**src/rtl/exec_pkg.sv**
```systemverilog
// Shared types and sizes for the SPI execution unit.
package exec_pkg;

    localparam int unsigned FRAME_BITS   = 72;
    localparam int unsigned RESULT_BITS  = 32;
    localparam int unsigned OP_BITS      = 4;
    localparam int unsigned RSV_BITS     = 4;
    localparam int unsigned PAYLOAD_BITS = FRAME_BITS - RSV_BITS;
    localparam int unsigned SHAMT_BITS   = 5;
    localparam int unsigned MUL_STEPS    = 32;
    localparam int unsigned STEP_BITS    = 5;
    localparam int unsigned CNT_BITS     = 7;

    typedef enum logic [OP_BITS-1:0] {
        OP_ADD = 4'd0,
        OP_SUB = 4'd1,
        OP_AND = 4'd2,
        OP_OR  = 4'd3,
        OP_XOR = 4'd4,
        OP_SLT = 4'd5,
        OP_SLL = 4'd6,
        OP_SRL = 4'd7,
        OP_SRA = 4'd8,
        OP_MUL = 4'd9
    } opcode_e;

    typedef enum logic [2:0] {
        IDLE = 3'd0,
        RECV = 3'd1,
        EXEC = 3'd2,
        SEND = 3'd3,
        DONE = 3'd4
    } state_e;

endpackage

```
**src/rtl/exec_core.sv**
```systemverilog
// Compute core: single-cycle ALU/shifter and a 32-step shift-add multiplier.
module exec_core
    import exec_pkg::*;
#(
    parameter bit EN_ALU   = 1'b1,
    parameter bit EN_SHIFT = 1'b1,
    parameter bit EN_MUL   = 1'b1
) (
    input  logic                   clock,
    input  logic                   reset,
    input  logic                   start_i,
    input  logic [OP_BITS-1:0]     op_i,
    input  logic [RESULT_BITS-1:0] a_i,
    input  logic [RESULT_BITS-1:0] b_i,
    output logic                   done_c_o,
    output logic [RESULT_BITS-1:0] result_c_o
);

    logic [SHAMT_BITS-1:0]  shamt;
    logic                   is_mul;
    logic [RESULT_BITS-1:0] alu_res;
    logic [RESULT_BITS-1:0] partial;

    logic                   run_q,    run_d;
    logic [STEP_BITS-1:0]   step_q,   step_d;
    logic [RESULT_BITS-1:0] acc_q,    acc_d;
    logic [RESULT_BITS-1:0] mcand_q,  mcand_d;
    logic [RESULT_BITS-1:0] mplier_q, mplier_d;

    assign shamt   = b_i[SHAMT_BITS-1:0];
    assign is_mul  = EN_MUL && (op_i == OP_MUL);
    assign partial = mplier_q[0] ? mcand_q : '0;

    // Single-cycle result; disabled groups and unknown opcodes yield zero.
    always_comb begin
        alu_res = '0;
        case (op_i)
            OP_ADD: if (EN_ALU) alu_res = a_i + b_i;
            OP_SUB: if (EN_ALU) alu_res = a_i - b_i;
            OP_AND: if (EN_ALU) alu_res = a_i & b_i;
            OP_OR:  if (EN_ALU) alu_res = a_i | b_i;
            OP_XOR: if (EN_ALU) alu_res = a_i ^ b_i;
            OP_SLT: if (EN_ALU) alu_res = RESULT_BITS'($signed(a_i) < $signed(b_i));
            OP_SLL: if (EN_SHIFT) alu_res = a_i << shamt;
            OP_SRL: if (EN_SHIFT) alu_res = a_i >> shamt;
            OP_SRA: if (EN_SHIFT) alu_res = $unsigned($signed(a_i) >>> shamt);
            default: alu_res = '0;
        endcase
    end

    // Multiplier sequencing: first step on start, last step folded into done.
    always_comb begin
        run_d      = run_q;
        step_d     = step_q;
        acc_d      = acc_q;
        mcand_d    = mcand_q;
        mplier_d   = mplier_q;
        done_c_o   = 1'b0;
        result_c_o = alu_res;
        if (!start_i) begin
            run_d    = 1'b0;
            step_d   = '0;
            acc_d    = '0;
            mcand_d  = '0;
            mplier_d = '0;
        end else if (!is_mul) begin
            done_c_o = 1'b1;
        end else if (!run_q) begin
            run_d    = 1'b1;
            step_d   = STEP_BITS'(1);
            acc_d    = b_i[0] ? a_i : '0;
            mcand_d  = {a_i[RESULT_BITS-2:0], 1'b0};
            mplier_d = {1'b0, b_i[RESULT_BITS-1:1]};
        end else if (step_q == STEP_BITS'(MUL_STEPS - 1)) begin
            done_c_o   = 1'b1;
            result_c_o = acc_q + partial;
            run_d      = 1'b0;
            step_d     = '0;
        end else begin
            step_d   = step_q + STEP_BITS'(1);
            acc_d    = acc_q + partial;
            mcand_d  = {mcand_q[RESULT_BITS-2:0], 1'b0};
            mplier_d = {1'b0, mplier_q[RESULT_BITS-1:1]};
        end
    end

    // Multiplier state registers.
    always_ff @(posedge clock or posedge reset) begin
        if (reset) begin
            run_q    <= 1'b0;
            step_q   <= '0;
            acc_q    <= '0;
            mcand_q  <= '0;
            mplier_q <= '0;
        end else begin
            run_q    <= run_d;
            step_q   <= step_d;
            acc_q    <= acc_d;
            mcand_q  <= mcand_d;
            mplier_q <= mplier_d;
        end
    end

endmodule

```
**src/rtl/spi_exec_unit.sv**
```systemverilog
// SPI-slave front end: receives a request frame, runs exec_core, returns a marker plus result.
module spi_exec_unit
    import exec_pkg::*;
#(
    parameter bit EN_ALU   = 1'b1,
    parameter bit EN_SHIFT = 1'b1,
    parameter bit EN_MUL   = 1'b1
) (
    input  logic clock,
    input  logic reset,
    input  logic sclk,
    input  logic cs_n,
    input  logic mosi,
    output logic miso,
    output logic busy
);

    state_e                  state_q, state_d;
    logic                    sclk_q;
    logic [CNT_BITS-1:0]     cnt_q,   cnt_d;
    logic [PAYLOAD_BITS-1:0] frame_q, frame_d;
    logic [RESULT_BITS-1:0]  res_q,   res_d;
    logic                    miso_q,  miso_d;
    logic                    busy_q,  busy_d;

    logic                    rise_c;
    logic                    fall_c;
    logic                    rsv_bit_c;
    logic                    core_done_c;
    logic [RESULT_BITS-1:0]  core_result_c;

    assign rise_c    = sclk & ~sclk_q;
    assign fall_c    = ~sclk & sclk_q;
    assign rsv_bit_c = (cnt_q >= CNT_BITS'(OP_BITS)) && (cnt_q < CNT_BITS'(OP_BITS + RSV_BITS));
    assign miso      = miso_q;
    assign busy      = busy_q;

    exec_core #(
        .EN_ALU   (EN_ALU),
        .EN_SHIFT (EN_SHIFT),
        .EN_MUL   (EN_MUL)
    ) u_core (
        .clock      (clock),
        .reset      (reset),
        .start_i    (state_q == EXEC),
        .op_i       (frame_q[PAYLOAD_BITS-1 -: OP_BITS]),
        .a_i        (frame_q[2*RESULT_BITS-1 -: RESULT_BITS]),
        .b_i        (frame_q[RESULT_BITS-1:0]),
        .done_c_o   (core_done_c),
        .result_c_o (core_result_c)
    );

    // Frame FSM: next state, shift registers and miso/busy next values.
    always_comb begin
        state_d = state_q;
        cnt_d   = cnt_q;
        frame_d = frame_q;
        res_d   = res_q;
        miso_d  = miso_q;
        case (state_q)
            IDLE: begin
                miso_d  = 1'b0;
                cnt_d   = '0;
                frame_d = '0;
                if (!cs_n) state_d = RECV;
            end
            RECV: begin
                if (rise_c) begin
                    // Reserved bits are counted but never stored.
                    if (!rsv_bit_c) frame_d = {frame_q[PAYLOAD_BITS-2:0], mosi};
                    cnt_d = cnt_q + CNT_BITS'(1);
                    if (cnt_q == CNT_BITS'(FRAME_BITS - 1)) begin
                        cnt_d   = '0;
                        state_d = EXEC;
                    end
                end
            end
            EXEC: begin
                if (fall_c) miso_d = 1'b0;
                if (core_done_c) begin
                    res_d   = core_result_c;
                    state_d = SEND;
                end
            end
            SEND: begin
                if (fall_c) begin
                    cnt_d = cnt_q + CNT_BITS'(1);
                    if (cnt_q == '0) begin
                        miso_d = 1'b1;
                    end else begin
                        miso_d = res_q[RESULT_BITS-1];
                        res_d  = {res_q[RESULT_BITS-2:0], 1'b0};
                    end
                    if (cnt_q == CNT_BITS'(RESULT_BITS)) begin
                        cnt_d   = '0;
                        state_d = DONE;
                    end
                end
            end
            DONE: begin
                if (fall_c) miso_d = 1'b0;
            end
            default: state_d = IDLE;
        endcase
        // Deselect mid-transaction throws everything away.
        if (state_q != IDLE && cs_n) begin
            state_d = IDLE;
            cnt_d   = '0;
            frame_d = '0;
            res_d   = '0;
            miso_d  = 1'b0;
        end
    end

    assign busy_d = (state_d == EXEC);

    // State and datapath registers.
    always_ff @(posedge clock or posedge reset) begin
        if (reset) begin
            state_q <= IDLE;
            sclk_q  <= 1'b0;
            cnt_q   <= '0;
            frame_q <= '0;
            res_q   <= '0;
            miso_q  <= 1'b0;
            busy_q  <= 1'b0;
        end else begin
            state_q <= state_d;
            sclk_q  <= sclk;
            cnt_q   <= cnt_d;
            frame_q <= frame_d;
            res_q   <= res_d;
            miso_q  <= miso_d;
            busy_q  <= busy_d;
        end
    end

endmodule

```
**config.mk**
```make
export PLATFORM = asap7
export DESIGN_NAME = spi_exec_unit
export DESIGN_NICKNAME = d
export VERILOG_FILES = /design/src/rtl/exec_pkg.sv /design/src/rtl/exec_core.sv /design/src/rtl/spi_exec_unit.sv
export SDC_FILE = /design/constraint.sdc
export NUM_CORES = 1
export LEC_CHECK = 0
export BUFFER_PORTS_ARGS = -buffer_cell BUFx2_ASAP7_75t_R
export CAP_MARGIN = 20
export CORE_MARGIN = 1
export CORE_UTILIZATION = 50
export CORNER = BC
export CTS_CLUSTER_DIAMETER = 8
export DETAILED_ROUTE_END_ITERATION = 10
export GPL_ROUTABILITY_DRIVEN = 1
export MAX_ROUTING_LAYER = M5
export PLACE_DENSITY = 0.65
export SLEW_MARGIN = 20
export SYNTH_ARGS = -nofsm -noshare
export SYNTH_HDL_FRONTEND = slang
export SYNTH_SLANG_ARGS = --single-unit
export TNS_END_PERCENT = 30
```
**constraint.sdc**
```tcl
# times in ps, capacitances in fF
create_clock -name clock -period 570 [get_ports clock]
set_input_delay 57 -clock clock [delete_from_list [all_inputs] [get_ports clock]]
set_output_delay 57 -clock clock [all_outputs]
set_load 0.5 [all_outputs]
```
; ---- Yosys cells after proc, flatten, opt, wreduce, memory -nomap -nowiden
; Index checks and enable logic that the tools add are counted.
[totals]
inputBits = 5
elab_cells = 129
regBits = 215
out_inout_bits = 2
[classes]
n_lt_le_gt_ge = 3
bitwise = 7
reduce_logical = 16
addsub = 5
shifts = 3
muxes = 58
n_eq_ne = 25
[op_table]
columns = op, n
row1 = 2-to-1 mux 32 bit, 21
row2 = one-hot mux 32 bit (9 select lines), 1
row3 = 2-to-1 mux 68 bit, 3
row4 = one-hot mux 68 bit (2 select lines), 1
row5 = adder 32 bit, 2
row6 = one-hot mux 32 bit (2 select lines), 1
row7 = 2-to-1 mux 7 bit, 5
row8 = AND 32 bit, 1
row9 = < comparator 32 bit, 1
row10 = OR 32 bit, 1
row11 = << shifter 32 x 5 -> 32 bit, 1
row12 = >> shifter 32 x 5 -> 32 bit, 1
row13 = >>> shifter 32 x 5 -> 32 bit, 1
row14 = subtractor 32 bit, 1
row15 = bitwise XOR 32 bit, 1
row16 = 2-to-1 mux 3 bit, 7
row17 = one-hot mux 7 bit (3 select lines), 1
row18 = 2-to-1 mux 5 bit, 4
row19 = "!= test 3 bit, second input constant", 6
row20 = "equality test 4 x 3 -> 1 bit, second input constant", 4
row21 = one-hot mux 3 bit (5 select lines), 1
row22 = 2-to-1 mux 1 bit, 12
row23 = "equality test 3 x 2 -> 1 bit, second input constant", 3
row24 = AND reduction 3 bit, 3
row25 = other kinds (26), 34

; ---- Longest topological paths before layout
; Gate-level depths: netlist of the first run.
[logic_depth]
depth_word = 9
depth_mapped = 19
depth_no_buf = 13

; ---- Modules after synthesis
; From an unflattened synthesis of the first run, not the netlist that was laid out.
[hier_totals]
hier_cells = 2980
area_unflattened_um2 = 350.547
[by_module_without_submodules]
columns = module, n_inst, cells_per_inst, area_each_um2, seq_area_each_um2
row1 = exec_core, 1, 2292, 257.745, 37.908
row2 = spi_exec_unit, 1, 688, 92.802, 42.836

; ---- Worst setup path before layout of the first run
; OpenSTA, ideal clock, no wires.
[synth_path]
path_kind = register to register
from = reg u_core.mplier_q[0]
to = reg u_core.acc_q[25]
required_time_ps = 564.0
n_path_buf = 6
t_arrival_ps = 451.1
path_slack_ps = 112.9
stages_incl_launch_ff = 20
synth_period_minus_slack_ps = 457.1
setup_ps = 6.0
cell_sequence = DFFASRHQNx1 > BUFx6f > BUFx3 > BUFx3 > BUFx2 > BUFx2 > BUFx2 > OR2x2 > FAx1 > INVx1 > OR4x1 > AND4x1 > AO22x1 > AO21x2 > OAI21x1 > AO21x1 > AO21x1 > AO32x1 > XNOR2x2 > AO222x2
[synth_between]
elab_chain_cells = 6
[synth_lines]
columns = element, line_no
row1 = start: declaration, exec_core.sv:28  ; logic [RESULT_BITS-1:0] mplier_q, mplier_d;
row2 = start signal: assignment, exec_core.sv:100  ; mplier_q <= mplier_d;
row3 = 2-to-1 mux 32 bit, exec_core.sv:32  ; assign partial = mplier_q[0] ? mcand_q : '0;
row4 = adder 32 bit, exec_core.sv:81  ; acc_d = acc_q + partial;
row5 = 2-to-1 mux 32 bit, exec_core.sv:74  ; end else if (step_q == STEP_BITS'(MUL_STEPS - 1)) begin
row6 = 2-to-1 mux 32 bit, exec_core.sv:68  ; end else if (!run_q) begin
row7 = 2-to-1 mux 32 bit, exec_core.sv:66  ; end else if (!is_mul) begin
row8 = 2-to-1 mux 32 bit, exec_core.sv:60  ; if (!start_i) begin
row9 = end signal: assignment, exec_core.sv:92  ; acc_q <= '0;
row10 = end signal: assignment, exec_core.sv:98  ; acc_q <= acc_d;
row11 = end: declaration, exec_core.sv:26  ; logic [RESULT_BITS-1:0] acc_q, acc_d;
; Every way passes these cells. The select of a mux whose other input is x is not followed.
; A chain may end at the register's enable or synchronous reset.

; ---- Final worst setup path of the first run
[layout_path]
from = reg frame_q[1]
to = reg res_q[30]
[layout_between]
elab_chain_cells = 8
elab_cells_between_ends = 12
cone_classes = add/sub: 2 / shift: 3 / mux: 7
[layout_lines]
columns = element, line_no
row1 = start: declaration, spi_exec_unit.sv:21  ; logic [PAYLOAD_BITS-1:0] frame_q, frame_d;
row2 = start signal: assignment, spi_exec_unit.sv:131  ; frame_q <= frame_d;
row3 = "subtractor 32 bit, or another cell as far along", exec_core.sv:39  ; OP_SUB: if (EN_ALU) alu_res = a_i - b_i;
row4 = one-hot mux 32 bit (9 select lines) (*), exec_core.sv:37  ; case (op_i)
row5 = 2-to-1 mux 32 bit, exec_core.sv:74
row6 = 2-to-1 mux 32 bit, exec_core.sv:68
row7 = 2-to-1 mux 32 bit (*), exec_core.sv:66
row8 = 2-to-1 mux 32 bit (*), spi_exec_unit.sv:80  ; if (core_done_c) begin
row9 = one-hot mux 32 bit (2 select lines) (*), spi_exec_unit.sv:60  ; case (state_q)
row10 = 2-to-1 mux 32 bit (*), spi_exec_unit.sv:106  ; if (state_q != IDLE && cs_n) begin
row11 = end signal: assignment, spi_exec_unit.sv:132  ; res_q <= res_d;
row12 = end: declaration, spi_exec_unit.sv:22  ; logic [RESULT_BITS-1:0] res_q, res_d;
; Mark *: on every way between the ends. The rest lies on a longest branch, timed or not. The select of a mux whose other input is x is not followed.

==> results.cfg, run 1 <==
[run_status]
status = finished, final reports clean

[synth]
synthTopCellsByArea = DFFASRHQNx1 (23%), AO21x1 (7.5%), OA211x2 (6.6%)
synthTopCellsByCount = AO21x1 (300), BUFx2 (251), OR3x1 (240), DFFASRHQNx1 (213), OA211x2 (198)
ys.warnings.count = 1
synth_cell_types = 51
ys.flop_type = DFFASRHQNx1
syn_inst = 2916
synth_most_common_cell = AO21x1
syn_area_um2 = 348.6
synthArstFlopShare_pct = 100.0
ys_seq_area_share_pct = 23.16
synth-seq-cells = 213
yosysTopAreaCellShare_pct = 23.16
syn_area_per_cell_um2 = 0.1195
yosys.area.top_type = DFFASRHQNx1

[pwr]
switching_power_w = 0.0005017
power_w = 0.001436
p_leak_nw = 230.6
peakVddDrop_uv = 3195
p_seq_share_pct = 24.5
swShare_pct = 34.94
p_clk_share_pct = 55.3
powerDensity_nw_per_um2 = 3988
p_int_w = 0.0009340
combPwrFrac_pct = 20.2

[critical_path]
cp.depth = 12
crit_path_start = frame_q[1]$_DFFE_PP0P_
cp_top_family = compound AO/OA/AOI/OAI gates
crit_required_ps = 629
cp_common_cell = OA211x2
cpMaxStageDelayCell = OA211x2
endpoint_kind = flop
worst_path_largest_cell_delay_ps = 49
critPathBufInv = 2
timing.rr.start = frame_q[1]$_DFFE_PP0P_
worstPathArrival_ps = 495
reg2reg_depth = 12
cp-endpoint = res_q[30]$_DFFE_PP0P_
start_kind = flop
r2r_end = res_q[30]$_DFFE_PP0P_
cp_max_fo = 85
crit_chain = INVx2 -> BUFx3 -> OA211x2 -> OR3x1 -> OA211x2 -> OA33x2 -> OA211x2 -> OA211x2 -> OA21x2 -> AO22x1 -> OAI22x1 -> AO21x2
rrSetupSlack_ps = 134
path_class = reg -> reg

[cts]
cts-root-buf = BUFx8
clk_path_buf_depth = 3
postCtsSetupRepairBufs = 0
clkLatencyLatePin_ps = 79
htreeDepth = 1
clkSlewWorstSetupHoldPaths_ps = 11
cts_tree = built
cts_buffers = 27
cts_sinks = 213

[finish]
area_delta_synth_final_pct = 3.296
fin_area_um2 = 360.1
nFillCells = 3674
nets = 2924
stdcell_count = 3180
n_antenna_cell = 0
drive_above_1_share_pct = 34.15

[detailed_routing]
routed_via_density = 9.287
ant_nets = 0
drt_pass1_iterations = 4
wl_mm = 10.04
post_drt_wl_per_cell_um = 3.157
drc = 0
vias = 29534
drt_iter0_drc = 1100

[placed_design]
portBuffers = 6
place.gp.congestion = 0.7678
hpwl_mm = 7.382
dp_cells = 3126
place_area_um2 = 347.1

[timing]
setup_tns_ps = 0
finalSetupViolCount = 0
worstMarginPinSlew_ps = 223.6
timing.fmax_ghz = 2.293
whs_ps = 8.547
rsz0062_at_grt = no
maxSlewViolCount = 0
clock_skew_ps = 10.64
finalCritPeriodShare_pct = 76.50
final.min_clock_period_ps = 436.0
relSlewSlack_pct = 30.13
hold_viol_final = 0

[floorplanning]
core_um2 = 690.2
die_h_um = 28.40
core.rowCount = 97
dieArea_um2 = 806.8
die-width_um = 28.40
num_io_pins = 7
initial_utilization_pct = 50.51

[global_route]
grt_pass1_vias = 24721
grt_max_degree = 108
grt_use_m2_pct = 34.48
use_m4_pct = 3.616
grt-ovfl-total = 0
grt_pass1_wl_mm = 14.80
use_m3_pct = 30.50
grt_usage_pct = 18.91
busiest_layer = M2

[hold_path]
whs_path_depth = 3
hp-class = in -> reg
min-delay-start = sclk

[job]
maxCapViolCount = 0
registers in the layout, summed over array words and instances (netlist names):
| name | flops |
|---|---|
| miso | 1 |
| u_core.acc_q | 32 |
| frame_q | 68 |
| state_q | 3 |
| busy | 1 |
| sclk_q | 1 |
| cnt_q | 7 |
| u_core.run_q | 1 |
| u_core.mcand_q | 31 |
| u_core.mplier_q | 31 |
| u_core.step_q | 5 |
| res_q | 32 |
final cells by class:
cell class	count	area, um^2	area share [%]
Clock buffer	32	8.952	2.486
Clock inverter	18	3.703	1.028
Inverter	185	8.209	2.280
Multi-Input combinational cell	2231	237.7	66.01
Sequential cell	213	80.74	22.42
Tap cell	243	7.086	1.968
Tie cell	213	9.317	2.587
Timing Repair Buffer	45	4.374	1.215
metal layers:
metal	wire [um]	vias up
M1	-	10242
M2	3556	16705
M3	5070	2387
M4	1221	200
M5	191	0
M6	0	0
M7	0	-
worst register-to-register path, stage by stage (launching register included):
cell and delay, ps:
DFFASRHQNx1 45, INVx2 25, BUFx3 44, OA211x2 112, OR3x1 22, OA211x2 27, OA33x2 25, OA211x2 26
OA211x2 29, OA21x2 13, AO22x1 21, OAI22x1 11, AO21x2 16
layout by cell type, fill, tap and decap left out, types with 6 or more instances in the layout:
cell         count
AO22x1          55
INVx5            6
BUFx16f         24
XNOR2x2        100
XNOR2x1         10
AOI22x1          6
BUFx2           12
NAND3x1          6
INVx2            6
AO21x1         299
BUFx3           25
OA22x2          29
AO221x1         35
OR3x1          240
AOI221x1        11
NOR2x1         126
OA211x2        198
AND2x2         145
NAND2x1        116
AOI211x1         8
BUFx6f          10
OR2x2          116
MAJx2           54
OAI22x1         13
OR5x1            8
XOR2x2          27
OA21x2         195
OA33x2           7
AO32x1          16
OR4x1           44
TIEHIx1        213
OAI21x1        151
DFFASRHQNx1    213
INVx1          178
AO222x2          7
AND3x1          82
AND4x1          22
AOI21x1         71
stage by stage:
stage	utilization, %	setup slack (ps)
6_report	52.17	134.0
5_1_grt	52.17	135.1
4_1_cts	52.17	149.0
3_5_place_dp	50.30	159.3
3_3_place_gp	50.30	162.6
2_1_floorplan	-	109.4
how the worst min path moves through the flow:
| stage | slack, ps | to |
|---|---|---|
| 3_5_place_dp | 38 | res_q[8]$_DFFE_PP0P_ |
| 2_1_floorplan | 36 | u_core.mplier_q[30]$_DFFE_PP0P_ |
| 5_1_grt | 3 | sclk_q$_DFF_PP0_ |
| 3_3_place_gp | 37 | res_q[2]$_DFFE_PP0P_ |
| 4_1_cts | 1 | sclk_q$_DFF_PP0_ |
| 6_report | 9 | sclk_q$_DFF_PP0_ |
cells by family after synthesis:
group                    share of synthesized area [%]
AO/OA/AOI/OAI                                    36.07
XOR/XNOR                                         6.345
buffers and inverters                            8.658
other                                          0.01255
flip-flops                                       23.16
AND/OR/NAND/NOR                                  23.54
adder cells (fa/ha/maj)                          2.208
repair_timing:
item,CTS,global route
hold endpoints to repair,7,0
endpoints found under the setup margin,0,0
resized for setup,0,0
hold buffers,4,0
power groups by stage:
stage                     combinational [W]  clock, W  sequential, W
after floorplan                    0.000255         0       0.000355
final                              0.000290  0.000795       0.000351
after CTS                          0.000284  0.000799       0.000351
after detailed placement           0.000283         0       0.000358
after global routing               0.000298  0.000822       0.000351
after global placement             0.000282         0       0.000357
No activity file was read; power rests on OpenSTA's default activity.
==> run 2: changes to the inputs <==
Settings changed: ABC_AREA set to 1, PLACE_DENSITY 0.65 to 0.67.
Clock period 570 ps to 360 ps, I/O delays scaled along.
==> run 2 against run 1 <==
Effect of this change: combinational power increased to 3.0 times the previous value; cell count is 20% higher; wire length up 12%; die area grew 8.6%; first-iteration DRC count down 38%; cell area increased by 12%; clock power is 46% higher; synthesized area increased by 9.3%; register-to-register slack worse by 120 ps; worst hold slack lost 3.4 ps; worst setup slack lost 120 ps; highest routed layer unchanged.
==> results.cfg, run 2 <==
[run_status]
status = finished, final reports clean

[detailed_routing]
vias = 31354
m4WireLength_mm = 1.495
wl_m2_mm = 3.969
drt_iter0_drc = 682
wl_mm = 11.23
drc = 0
top_layer = M5
ant_nets = 0
routed_via_density = 8.191
post_drt_wl_per_cell_um = 2.933
wl_m3_mm = 5.503
drt_pass1_iterations = 4

[synth]
syn_area_per_cell_um2 = 0.1121
yosys.area.top_type = DFFASRHQNx1
syn_inst = 3396
synthTopCellsByCount = INVx1 (428), NAND2x1 (378), AO21x1 (356), NOR2x1 (342), OAI21x1 (314)
yosysTopAreaCellShare_pct = 21.20
synthArstFlopShare_pct = 100.0
synth-seq-cells = 213
ys.warnings.count = 1
ys.flop_type = DFFASRHQNx1
ys_seq_area_share_pct = 21.20
syn_area_um2 = 380.9
synth_cell_types = 50
synth_most_common_cell = INVx1
synthTopCellsByArea = DFFASRHQNx1 (21%), OAI21x1 (9.6%), AOI21x1 (9.3%)

[placed_design]
portBuffers = 6
place.gp.congestion = 0.7989
hpwl_mm = 9.013
dp_cells = 3774

[timing]
hold_viol_final = 0
maxSlewViolCount = 0
final.min_clock_period_ps = 350.4
finalSetupViolCount = 0
clock_skew_ps = 9.107
rsz0062_at_grt = no
relSlewSlack_pct = 28.12
finalCritPeriodShare_pct = 97.34
timing.fmax_ghz = 2.854
worstMarginPinSlew_ps = 230.0
setup_tns_ps = 0
whs_ps = 5.187

[hold_path]
hp-class = in -> async

[floorplanning]
core_um2 = 751.0
num_io_pins = 7
initial_utilization_pct = 50.71
core.rowCount = 101
dieArea_um2 = 876.1
die_h_um = 29.60
die-width_um = 29.60

[finish]
regMostFlops = frame_q
final_common_cell = INVx1
final_cell_mix = INVx1 (423), NAND2x1 (378), AO21x1 (355), NOR2x1 (341), OAI21x1 (314)
nFillCells = 4304
n_antenna_cell = 0
reg_top3 = frame_q (68), res_q (32), u_core.acc_q (32)
drive_above_1_share_pct = 18.77
largest_reg_flops = 68
nets = 3566
area_delta_synth_final_pct = 6.313
utilization_pct = 53.91
stdcell_count = 3828

[critical_path]
worstPathArrival_ps = 406
start_kind = flop
crit_required_ps = 416
timing.rr.start = frame_q[0]$_DFFE_PP0P_
endpoint_kind = flop
reg2reg_depth = 15
cp_max_fo = 38
rrSetupSlack_ps = 10
path_class = reg -> reg
crit_path_start = frame_q[0]$_DFFE_PP0P_

[global_route]
grt_max_degree = 69
grt-ovfl-total = 0
grt_usage_pct = 19.83
grt_pass1_vias = 26429
grt_pass1_wl_mm = 16.25

[pwr]
p_seq_share_pct = 21.4
p_clk_share_pct = 44.6
switching_power_w = 0.001103
peakVddDrop_uv = 4066
p_int_w = 0.001500
powerDensity_nw_per_um2 = 6429
power_w = 0.002603
combPwrFrac_pct = 34.0
p_leak_nw = 261.5
swShare_pct = 42.36

[cts]
clkLatencyLatePin_ps = 75
cts-root-buf = BUFx8
postCtsResizedCells = 0
htreeDepth = 1
cts_tree = built
clkSlewWorstSetupHoldPaths_ps = 11
clk_path_buf_depth = 3
cts_sinks = 213
cts_buffers = 25

[job]
maxCapViolCount = 0
==> run 2: worst paths after layout <==
kind	endpoint
setup / recovery	res_q[25]$_DFFE_PP0P_
hold / removal	u_core.acc_q[29]$_DFFE_PP0P_
setup reg to reg	res_q[25]$_DFFE_PP0P_
hold reg to reg	res_q[1]$_DFFE_PP0P_
max in group asynchronous	frame_q[44]$_DFFE_PP0P_
min in group clock	cnt_q[1]$_DFFE_PP0P_
==> run 2: through the flow <==
stage | cell area (um^2) | worst slack (ps)
4_1_cts | 404.6 | 30.36
2_1_floorplan | 390.1 | 10.57
3_5_place_dp | 392.5 | 35.69
6_report | 404.9 | 9.563
3_3_place_gp | 392.5 | 37.29
5_1_grt | 404.9 | 6.405
==> run 2: cells by family after synthesis <==
kind of cell	count (synthesis)	share of synthesized area (%)
AO/OA/AOI/OAI	1207	34.55
adder cells (fa/ha/maj)	9	0.3675
XOR/XNOR	102	4.299
AND/OR/NAND/NOR	1229	30.39
buffers and inverters	635	9.180
other	1	0.01148
flip-flops	213	21.20
==> run 2: area by class of cell <==
class	count	area (um^2)	area share [%]
clock buffer	30	8.427	2.081
clock inverter	14	2.989	0.7382
inverter	450	20.22	4.994
multi-input combinational	2547	265.2	65.50
sequential	213	80.74	19.94
tap	253	7.377	1.822
tie	213	9.317	2.301
timing repair buffer	108	10.63	2.625
==> run 2: per-layer routing <==
layer  global-route usage (%)  vias to the layer above
M2                      36.29                    17516
M7                          -                        -
M6                          -                        0
M5                      2.273                        0
M1                          -                    11321
M4                      4.091                      165
M3                      31.32                     2352
==> run 2: timing repair <==
item / CTS / global route
hold endpoints to repair: 57 / 0
setup buffers: 0 / 0
hold buffers: 9 / 0
==> run 2: power by group through the flow <==
stage	sequential (W)	clock, W	combinational, W
after CTS	0.000557	0.00117	0.000856
after detailed placement	0.000568	0	0.000853
final	0.000557	0.00116	0.000884
after floorplan	0.000561	0	0.000744
after global routing	0.000558	0.00121	0.000907
after global placement	0.000568	0	0.000850
==> run 2: critical path, cell delays in order, from the launching register on <==
cell and delay (ps):
DFFASRHQNx1 63, BUFx6f 27, NOR2x1 28, AO21x1 22, NAND2x1 11, AOI21x1 16
INVx1 18, AOI21x1 21, NAND2x1 11, NAND2x1 12, NOR2x1 11, NAND2x1 11
AOI21x1 9, NAND2x1 15, NOR2x1 10, OAI21x1 10
==> run 3: changes to the inputs <==
Settings changed: CTS_BUF_LIST set to BUFx2_ASAP7_75t_R.
==> run 3 against run 2 <==
Effect of this change: sequential share of layout area increased by 0.29 points; flip-flop and latch count unchanged; first-iteration DRC count decreased by 3.8%; core utilization is 0.77 points lower; cell count grew 0.91%; total power fell by 22%; clock-buffer cell count increased by 29; wire length is essentially flat; worst setup slack lost 3.3 ps; critical path depth stayed put; cell area decreased by 1.4%; critical path type unchanged; largest power group is now combinational logic; highest routed layer unchanged.
==> results.cfg, run 3 (same netlist as run 2, synthesis figures left out) <==
[finish]
drive_above_1_share_pct = 19.56
area_delta_synth_final_pct = 4.785
final_common_cell = INVx1
n_antenna_cell = 0
utilization_pct = 53.14
fin_area_um2 = 399.1
regMostFlops = frame_q
reg_top3 = frame_q (68), res_q (32), u_core.acc_q (32)
nets = 3588
final_cell_mix = INVx1 (423), NAND2x1 (378), AO21x1 (355), NOR2x1 (341), OAI21x1 (314)
largest_reg_flops = 68

[pwr]
combPwrFrac_pct = 43.4
p_leak_nw = 255.2
p_int_w = 0.001030
p_seq_share_pct = 27.1
powerDensity_nw_per_um2 = 5108
swShare_pct = 49.46
switching_power_w = 0.001008
peakVddDrop_uv = 2849
p_clk_share_pct = 29.5

[cts]
htreeDepth = 2
cts_tree = built
cts_sinks = 213
postCtsResizedCells = 0
cts-root-buf = BUFx2
postCtsSetupRepairBufs = 0
clk_path_buf_depth = 3
cts_buffers = 42
clkLatencyLatePin_ps = 81
clkSlewWorstSetupHoldPaths_ps = 18

[critical_path]
crit_required_ps = 422
cp_common_cell = NAND2x1
crit_chain = BUFx6f -> NOR2x1 -> AO21x1 -> NAND2x1 -> AOI21x1 -> INVx1 -> AOI21x1 -> NAND2x1 -> NAND2x1 -> NOR2x1 -> NAND2x1 -> AOI21x1 -> NAND2x1 -> NOR2x1 -> OAI21x1
start_kind = flop
worstPathArrival_ps = 415
path_class = reg -> reg
worst_path_largest_cell_delay_ps = 65
cp_top_family = simple AND/OR/NAND/NOR gates
rrSetupSlack_ps = 6
critPathBufInv = 2
cpMaxStageDelayCell = DFFASRHQNx1
cp_max_fo = 38
endpoint_kind = flop

[timing]
hold_viol_final = 0
setup_tns_ps = 0
final.min_clock_period_ps = 353.8
finalSetupViolCount = 0
maxSlewViolCount = 0
timing.fmax_ghz = 2.827
finalCritPeriodShare_pct = 98.27
clock_skew_ps = 11.01
rsz0062_at_grt = no
layout_setup_ws_ps = 6.222
relSlewSlack_pct = 34.49
worstMarginPinSlew_ps = 209.6

[global_route]
grt_pass1_wl_mm = 16.26
grt-ovfl-total = 0
grt_max_degree = 69
grt_usage_pct = 19.91
grt_pass1_vias = 26577

[detailed_routing]
drc = 0
drt_iter0_drc = 656
post_drt_wl_per_cell_um = 2.905
ant_nets = 0
wl_mm = 11.22
drt_pass1_iterations = 4
routed_via_density = 8.113
vias = 31341

[placed_design]
place_area_um2 = 392.5
place.gp.congestion = 0.7989
hpwl_mm = 9.013
portBuffers = 6
place_ws_ps = 35.69

[job]
maxCapViolCount = 0

[floorplanning]
num_io_pins = 7
die-width_um = 29.60
core_um2 = 751.0
initial_utilization_pct = 50.71
die_h_um = 29.60
core.rowCount = 101
dieArea_um2 = 876.1

[hold_path]
hp-class = in -> async

[run_status]
status = finished, final reports clean
-- run 3: changes by cell type in the layout (fill, tap and decap cells not counted) --
cell and delta:
CKINVDCx6p67 -4, INVx4 -1, INVx2 +12, BUFx12 -3, INVx5 -3, CKINVDCx8 -2
CKINVDCx5p33 -1, BUFx2 +62, BUFx8 -3, BUFx16f -22
-- run 3: layout make-up --
class	count	area [um^2]
Fill cell	4354	351.9
Multi-Input combinational cell	2547	265.2
Sequential cell	213	80.74
Inverter	450	20.22
Timing Repair Buffer	113	10.99
Tie cell	213	9.317
Tap cell	253	7.377
Clock buffer	59	4.301
Clock inverter	15	0.9331
-- run 3: final timing paths --
check,cells past startpoint,endpoint,start
max,15,res_q[25]$_DFFE_PP0P_,frame_q[0]$_DFFE_PP0P_
min reg2reg,1,res_q[1]$_DFFE_PP0P_,res_q[1]$_DFFE_PP0P_
max in group asynchronous,6,frame_q[67]$_DFFE_PP0P_,reset
max reg2reg,15,res_q[25]$_DFFE_PP0P_,frame_q[0]$_DFFE_PP0P_
min,5,u_core.acc_q[29]$_DFFE_PP0P_,reset
min in group clock,5,frame_q[0]$_DFFE_PP0P_,mosi
-- run 3: worst min-delay path, stage by stage --
cell and delay (ps):
BUFx2 10, BUFx2 12, BUFx2 12, BUFx2 14
INVx4 18
-- run 3: repair_timing --
action | 4_1_cts | 5_1_grt
hold endpoints to repair | 59 | 4
hold buffers | 12 | 2
setup endpoints to repair | 0 | 0
-- run 3: power by group through the flow --
stage / logic [W] / registers [W] / clock network [W]
detailed placement: 0.000853 / 0.000568 / 0
finish: 0.000884 / 0.000552 / 0.000602
global placement: 0.000850 / 0.000568 / 0
floorplan: 0.000744 / 0.000561 / 0
global route: 0.000909 / 0.000553 / 0.000648
CTS: 0.000858 / 0.000552 / 0.000607
-- run 3: routing by layer --
| layer | routed length [um] | share of wire (%) | vias up | track usage [%] |
|---|---|---|---|---|
| M2 | 3990 | 36 | 17388 | 36.18 |
| M3 | 5436 | 48 | 2356 | 30.98 |
| M1 | - | - | 11378 | - |
| M5 | 309 | 2.8 | 0 | 2.782 |
| M6 | 0 | 0 | 0 | - |
| M4 | 1485 | 13 | 219 | 4.529 |
| M7 | 0 | 0 | - | - |
-- run 3: metrics by stage --
stage / total power [W] / cells / hold slack (ps)
2_1_floorplan: 0.001305 / 3608 / 26.03
3_3_place_gp: 0.001418 / 3774 / 38.03
3_5_place_dp: 0.001420 / 3774 / 38.19
4_1_cts: 0.002017 / 3860 / 2.455
5_1_grt: 0.002110 / 3863 / 7.537
6_report: 0.002039 / 3863 / 13.81
